### config.mk
export PLATFORM = ihp-sg13g2
export DESIGN_NAME = gate_input_debouncer
export DESIGN_NICKNAME = d
export VERILOG_FILES = /design/src/rtl/gate_input_debouncer_pkg.sv /design/src/rtl/debounce_channel.sv /design/src/rtl/gate_input_debouncer.sv
export SDC_FILE = /design/constraint.sdc
export NUM_CORES = 1
export LEC_CHECK = 0
export BUFFER_PORTS_ARGS = -buffer_cell sg13g2_buf_1
export CORE_AREA = 20 20 114 117
export DETAILED_ROUTE_END_ITERATION = 7
export DIE_AREA = 0 0 134 137
export GPL_ROUTABILITY_DRIVEN = 0
export GPL_TIMING_DRIVEN = 1
export PLACE_DENSITY = 0.65
export SYNTH_ARGS = -nofsm -noshare
export SYNTH_HDL_FRONTEND = slang
export SYNTH_SLANG_ARGS = --single-unit
### constraint.sdc
create_clock -name clk -period 3.4 [get_ports clk]
set_clock_uncertainty 0.2 [all_clocks]
set_input_delay 0.17 -clock clk [delete_from_list [all_inputs] [get_ports clk]]
set_output_delay 0.17 -clock clk [all_outputs]
set_load 0.01 [all_outputs]
### src/rtl/gate_input_debouncer_pkg.sv
// Shared definitions for the two-channel gate input debouncer.
// Latency: n/a (types and constants only).
// Backpressure: n/a.
package gate_input_debouncer_pkg;

  // Per-channel debounce FSM.
  // STABLE_* states mean no change is pending.
  // CHECK_* states mean a candidate level is being timed.
  typedef enum logic [1:0] {
    ST_STABLE_LOW  = 2'd0,
    ST_CHECK_HIGH  = 2'd1,
    ST_STABLE_HIGH = 2'd2,
    ST_CHECK_LOW   = 2'd3
  } deb_state_e;

  localparam int unsigned DEF_STABLE_CYCLES = 1000;
  localparam int unsigned DEF_CNT_W         = 16;

endpackage

### src/rtl/debounce_channel.sv
// Single-channel conditioner: 2-flop synchronizer, then a debounce FSM with a stability counter.
// Latency: a raw level held from edge k reaches level_o at edge k+1+STABLE_CYCLES.
// Backpressure: none; this is a free-running level path.
//
// Ports:
//   clk, rst  system clock and asynchronous active-high reset
//   raw_i     unsynchronized bouncy input
//   level_o   debounced level (registered)
//   rise_o    one-cycle pulse in the cycle level_o first reads 1
//   stable_o  high while the FSM is in a STABLE_* state (registered)
module debounce_channel
  import gate_input_debouncer_pkg::*;
#(
  parameter int unsigned STABLE_CYCLES = DEF_STABLE_CYCLES,  // must be >= 2
  parameter int unsigned CNT_W         = DEF_CNT_W           // 2**CNT_W > STABLE_CYCLES
) (
  input  logic clk,
  input  logic rst,
  input  logic raw_i,
  output logic level_o,
  output logic rise_o,
  output logic stable_o
);

  localparam logic [CNT_W-1:0] CNT_LAST = CNT_W'(STABLE_CYCLES - 1);
  localparam logic [CNT_W-1:0] CNT_ONE  = CNT_W'(1);

  logic             s1_q, s2_q;
  deb_state_e       state_q, state_d;
  logic [CNT_W-1:0] cnt_q, cnt_d;
  logic             level_q, level_d;
  logic             rise_q, rise_d;
  logic             stable_q, stable_d;

  always_ff @(posedge clk or posedge rst) begin
    if (rst) begin
      s1_q     <= 1'b0;
      s2_q     <= 1'b0;
      state_q  <= ST_STABLE_LOW;
      cnt_q    <= '0;
      level_q  <= 1'b0;
      rise_q   <= 1'b0;
      stable_q <= 1'b1;
    end else begin
      s1_q     <= raw_i;
      s2_q     <= s1_q;
      state_q  <= state_d;
      cnt_q    <= cnt_d;
      level_q  <= level_d;
      rise_q   <= rise_d;
      stable_q <= stable_d;
    end
  end

  // Entering a CHECK state loads cnt=1, because the first cycle with the new level counts.
  // Committing at cnt == STABLE_CYCLES-1 therefore requires STABLE_CYCLES consecutive cycles of s2.
  // The counter never exceeds CNT_LAST, so it cannot wrap.
  always_comb begin
    state_d = state_q;
    cnt_d   = cnt_q;
    level_d = level_q;
    rise_d  = 1'b0;
    case (state_q)
      ST_STABLE_LOW: begin
        if (s2_q) begin
          state_d = ST_CHECK_HIGH;
          cnt_d   = CNT_ONE;
        end
      end
      ST_CHECK_HIGH: begin
        if (!s2_q) begin
          state_d = ST_STABLE_LOW;   // bounce rejected; clean level untouched
          cnt_d   = '0;
        end else if (cnt_q == CNT_LAST) begin
          state_d = ST_STABLE_HIGH;
          cnt_d   = '0;
          level_d = 1'b1;
          rise_d  = 1'b1;
        end else begin
          cnt_d = cnt_q + CNT_ONE;
        end
      end
      ST_STABLE_HIGH: begin
        if (!s2_q) begin
          state_d = ST_CHECK_LOW;
          cnt_d   = CNT_ONE;
        end
      end
      ST_CHECK_LOW: begin
        if (s2_q) begin
          state_d = ST_STABLE_HIGH;
          cnt_d   = '0;
        end else if (cnt_q == CNT_LAST) begin
          state_d = ST_STABLE_LOW;
          cnt_d   = '0;
          level_d = 1'b0;
        end else begin
          cnt_d = cnt_q + CNT_ONE;
        end
      end
      default: begin
        state_d = ST_STABLE_LOW;
        cnt_d   = '0;
        level_d = 1'b0;
      end
    endcase
    stable_d = (state_d == ST_STABLE_LOW) || (state_d == ST_STABLE_HIGH);
  end

  assign level_o  = level_q;
  assign rise_o   = rise_q;
  assign stable_o = stable_q;

endmodule

### src/rtl/gate_input_debouncer.sv
// Two-channel input conditioner feeding a two-input gate: clean a/b levels, rise pulses, settled flag.
// Latency: raw level held from edge k appears on a/b at edge k+1+STABLE_CYCLES.
// Backpressure: none; the outputs are free-running registered levels.
//
// Ports:
//   clk, rst      system clock and asynchronous active-high reset
//   raw_a, raw_b  unsynchronized bouncy inputs
//   a, b          debounced levels
//   a_rise/b_rise one-cycle 0->1 pulses, coincident with the new level
//   settled       high when neither channel has a pending change
module gate_input_debouncer
  import gate_input_debouncer_pkg::*;
#(
  parameter int unsigned STABLE_CYCLES = DEF_STABLE_CYCLES,
  parameter int unsigned CNT_W         = DEF_CNT_W
) (
  input  logic clk,
  input  logic rst,
  input  logic raw_a,
  input  logic raw_b,
  output logic a,
  output logic b,
  output logic a_rise,
  output logic b_rise,
  output logic settled
);

  logic a_stable;
  logic b_stable;

  debounce_channel #(
    .STABLE_CYCLES (STABLE_CYCLES),
    .CNT_W         (CNT_W)
  ) u_ch_a (
    .clk      (clk),
    .rst      (rst),
    .raw_i    (raw_a),
    .level_o  (a),
    .rise_o   (a_rise),
    .stable_o (a_stable)
  );

  debounce_channel #(
    .STABLE_CYCLES (STABLE_CYCLES),
    .CNT_W         (CNT_W)
  ) u_ch_b (
    .clk      (clk),
    .rst      (rst),
    .raw_i    (raw_b),
    .level_o  (b),
    .rise_o   (b_rise),
    .stable_o (b_stable)
  );

  // Both flags are registered, so settled has no path back to raw_*.
  assign settled = a_stable & b_stable;

endmodule
==> impl_results.md <==
* WL Metal2 at 3.29 mm
* CTS sink count at 46
* Yosys cell types at 26
* CTS max path bufs at 2
* Fin. max-slew vios at 0
* # DRC at 0
* Die Wd at 134 µm
* Failing checks: hold timing
* Rel. slew slack at 0.850
* Synth cell count leaders: 46 x dfrbpq_1, 35 x o21ai_1, 29 x nand2_1
* Seq pwr share at 0.755
* Pwr Density at 227 mW/mm²
* Critical path arrival at 1.47 ns
* P_sw at 0.000141 W
* Cts bufs inserted at 9
* Post-synthesis sequential area ratio at 0.554
* Post-DP HPWL at 4.14 mm
* CTS tree: built
* Status: finished, violations left
* Seq cells post-synth at 46
* IO buf count at 8
* P_leak at 273 nW
* Placed cells at 259
* Share of layout cells above drive strength 1 at 0.0476
* Critical path cell sequence: nand3_1 > nor4_2 > and4_1 > xnor2_1 > o21ai_1
* Total of max-cap violations at 0
* Worst Path Required at 3.29 ns
* Vias in the first global route at 1667
* Synth area leaders: dfrbpq_1 55%, o21ai_1 7.8%, nand2_1 5.2%, a21oi_1 4.2%, nand3_1 3.3%
* Grt ovf at 0
* Final antenna-violating net count at 0
* Pin count of the biggest net entering global routing at 9
* PostCTS Resize Cnt at 0
* Clock transition at path regs at 0.04 ns
* Nets at 277
* Metal4 WL post-DR at 33 µm
* CP peak stage delay at 0.34 ns
* Top-count cell post-synth: dfrbpq_1
* Combinational share of power at 0.036
* Slew @ Worst Pin at 0.375 ns
* I/O pin count at 9
* TNS Setup at 0 ns
* Final WL at 5.70 mm
* Total track usage at 0.0457
* H-tree level count at 3
* WS Path Type: reg2reg
* Max FO, Critical Path at 8
* Mapped Nets at 247
* Crit-path leading delay family: simple AND/OR/NAND/NOR gates
* Post-Synthesis Cells at 243
* Core Area at 0.00849 mm²
* RSZ-0062 raised after global routing: no
* Final worst path period need at 1.57 ns
* WL Metal3 at 2.37 mm
* First-pass GRT wire length at 9.48 mm
* Fillers at 489
* Max-fanout violation count at 0
* Die area at 0.0184 mm²
* Period utilization at 0.463
* Synth Cell Area at 0.00407 mm²
* Num rows at 24
* Cell taking the most area after synthesis: dfrbpq_1
* Register-to-register setup slack at 1.83 ns
* Top FF cell, synth: dfrbpq_1
* Starting density of the core at 0.479
* Worst Hold Class: reg2reg
* Drt wl/cell at 20.9 µm
* Worst hold slack at -0.00170 ns
* Synthesis-to-layout area growth at 7.13%
* Setup crit end kind: flop
* Maximum vdd drop at 0.00152 V
* Core Util, Final at 0.513
* Initial drt markers at 72
* Setup violators final at 0
* Avg Cell Area, Syn at 16.7 µm²
* Switching share of power at 0.143
* Buf/Inv on CP at 0
* Top-area cell type share of the netlist area at 0.554
* Ys Warns at 1
* Vias after detailed routing at 1745
* Internal cell power at 0.000849 W
* First-pass detailed-route iteration total at 4
* Via-to-Cell Ratio at 6.39
* Worst-Skew Late Latency at 0.23 ns
* # Taps at 0
* Chip height at 137 µm
* Startpoint Class: flop
* Endpoints failing hold at 1
* Critical path's slowest cell: nor4_2
* Layout Cells excl Fill at 273
* Clk network pwr share at 0.210
* Initial antenna violation count at 0
* Root Driver: buf_4
* ANT cells at 0
* Fmax at 635 MHz
sequential cells by signal, indices dropped and copies added (netlist names), 2 cells and up:
signal,flops
u_ch_b.state_q,2
u_ch_b.cnt_q,16
u_ch_a.cnt_q,16
u_ch_a.state_q,2
routing by layer:
metal | part of all wire | global-route usage | vias to the layer above
Metal2 | 0.58 | 0.116 | 783
Metal5 | 0 | 0 | -
Metal4 | 0.0058 | 0 | 0
Metal1 | - | - | 952
Metal3 | 0.42 | 0.0712 | 10
per-stage QoR:
stage | hold slack (ns) | instance area (µm²) | setup slack (ns) | power (W)
after global routing | 0.00691 | 4360 | 1.75 | 0.00102
after global placement | -0.0154 | 4170 | 1.89 | 0.000789
after detailed placement | -0.0145 | 4170 | 1.88 | 0.000790
final | -0.00170 | 4360 | 1.83 | 0.000991
after floorplan | -0.0164 | 4070 | 2.02 | 0.000781
after CTS | 0.000813 | 4360 | 1.84 | 0.000999
area by class of cell:
| class | count | area (µm²) | area share |
|---|---|---|---|
| Sequential cell | 46 | 2250 | 0.517 |
| Multi-Input combinational cell | 179 | 1690 | 0.388 |
| Timing Repair Buffer | 24 | 201 | 0.0462 |
| Clock buffer | 9 | 131 | 0.0300 |
| Inverter | 13 | 70.8 | 0.0162 |
| Clock inverter | 2 | 10.9 | 0.00250 |
placed cells by master, fill, tap and decap left out, drive strengths merged:
cell,Yosys,final
dfrbpq,46,46
a22oi,3,3
and3,2,2
xnor2,4,4
or2,3,3
nand4,7,7
dlygate4sd3,0,3
nand3,15,15
nand2,30,30
or4,2,2
and2,6,6
nand2b,5,5
nor3,13,13
nor2,16,16
nor4,6,6
buf,5,30
xor2,5,5
and4,2,2
nand3b,4,4
nor2b,1,1
a21oi,20,20
o21ai,35,35
inv,13,15
power by group through the flow:
| stage | clock network (W) | logic, W | registers [W] |
|---|---|---|---|
| global route | 0.000234 | 0.0000402 | 0.000748 |
| detailed placement | 0 | 0.0000335 | 0.000756 |
| floorplan | 0 | 0.0000266 | 0.000755 |
| CTS | 0.000216 | 0.0000356 | 0.000747 |
| finish | 0.000208 | 0.0000352 | 0.000748 |
| global placement | 0 | 0.0000331 | 0.000756 |
timing repair:
action,in CTS,in global routing
setup endpoints to repair,0,0
hold endpoints to repair,3,0
hold buffers,3,0
setup buffers,0,0
logic make-up (layout without fill, tap and decap cells):
group,count (synthesis),in the layout,share of synthesized area
DFF,46,46,0.554
xor gates and xnor gates,9,9,0.0321
and+or+nand+nor,112,112,0.252
AOI/OAI and AO/OA,58,58,0.132
buffers and inverters,18,48,0.0303
final timing paths:
| kind | from | end | cells past startpoint |
|---|---|---|---|
| max | u_ch_a.cnt_q[0]$_DFFE_PP0P_ | u_ch_a.cnt_q[15]$_DFFE_PP0P_ | 5 |
| min | u_ch_b.s1_q$_DFF_PP0_ | u_ch_b.s2_q$_DFF_PP0_ | 0 |
| max reg2reg | u_ch_a.cnt_q[0]$_DFFE_PP0P_ | u_ch_a.cnt_q[15]$_DFFE_PP0P_ | 5 |
| min reg2reg | u_ch_b.s1_q$_DFF_PP0_ | u_ch_b.s2_q$_DFF_PP0_ | 0 |
| max in group asynchronous | rst | u_ch_a.cnt_q[15]$_DFFE_PP0P_ | 4 |
| min in group asynchronous | rst | u_ch_b.cnt_q[15]$_DFFE_PP0P_ | 2 |
Note: power is estimated with default switching activity, not from simulation.
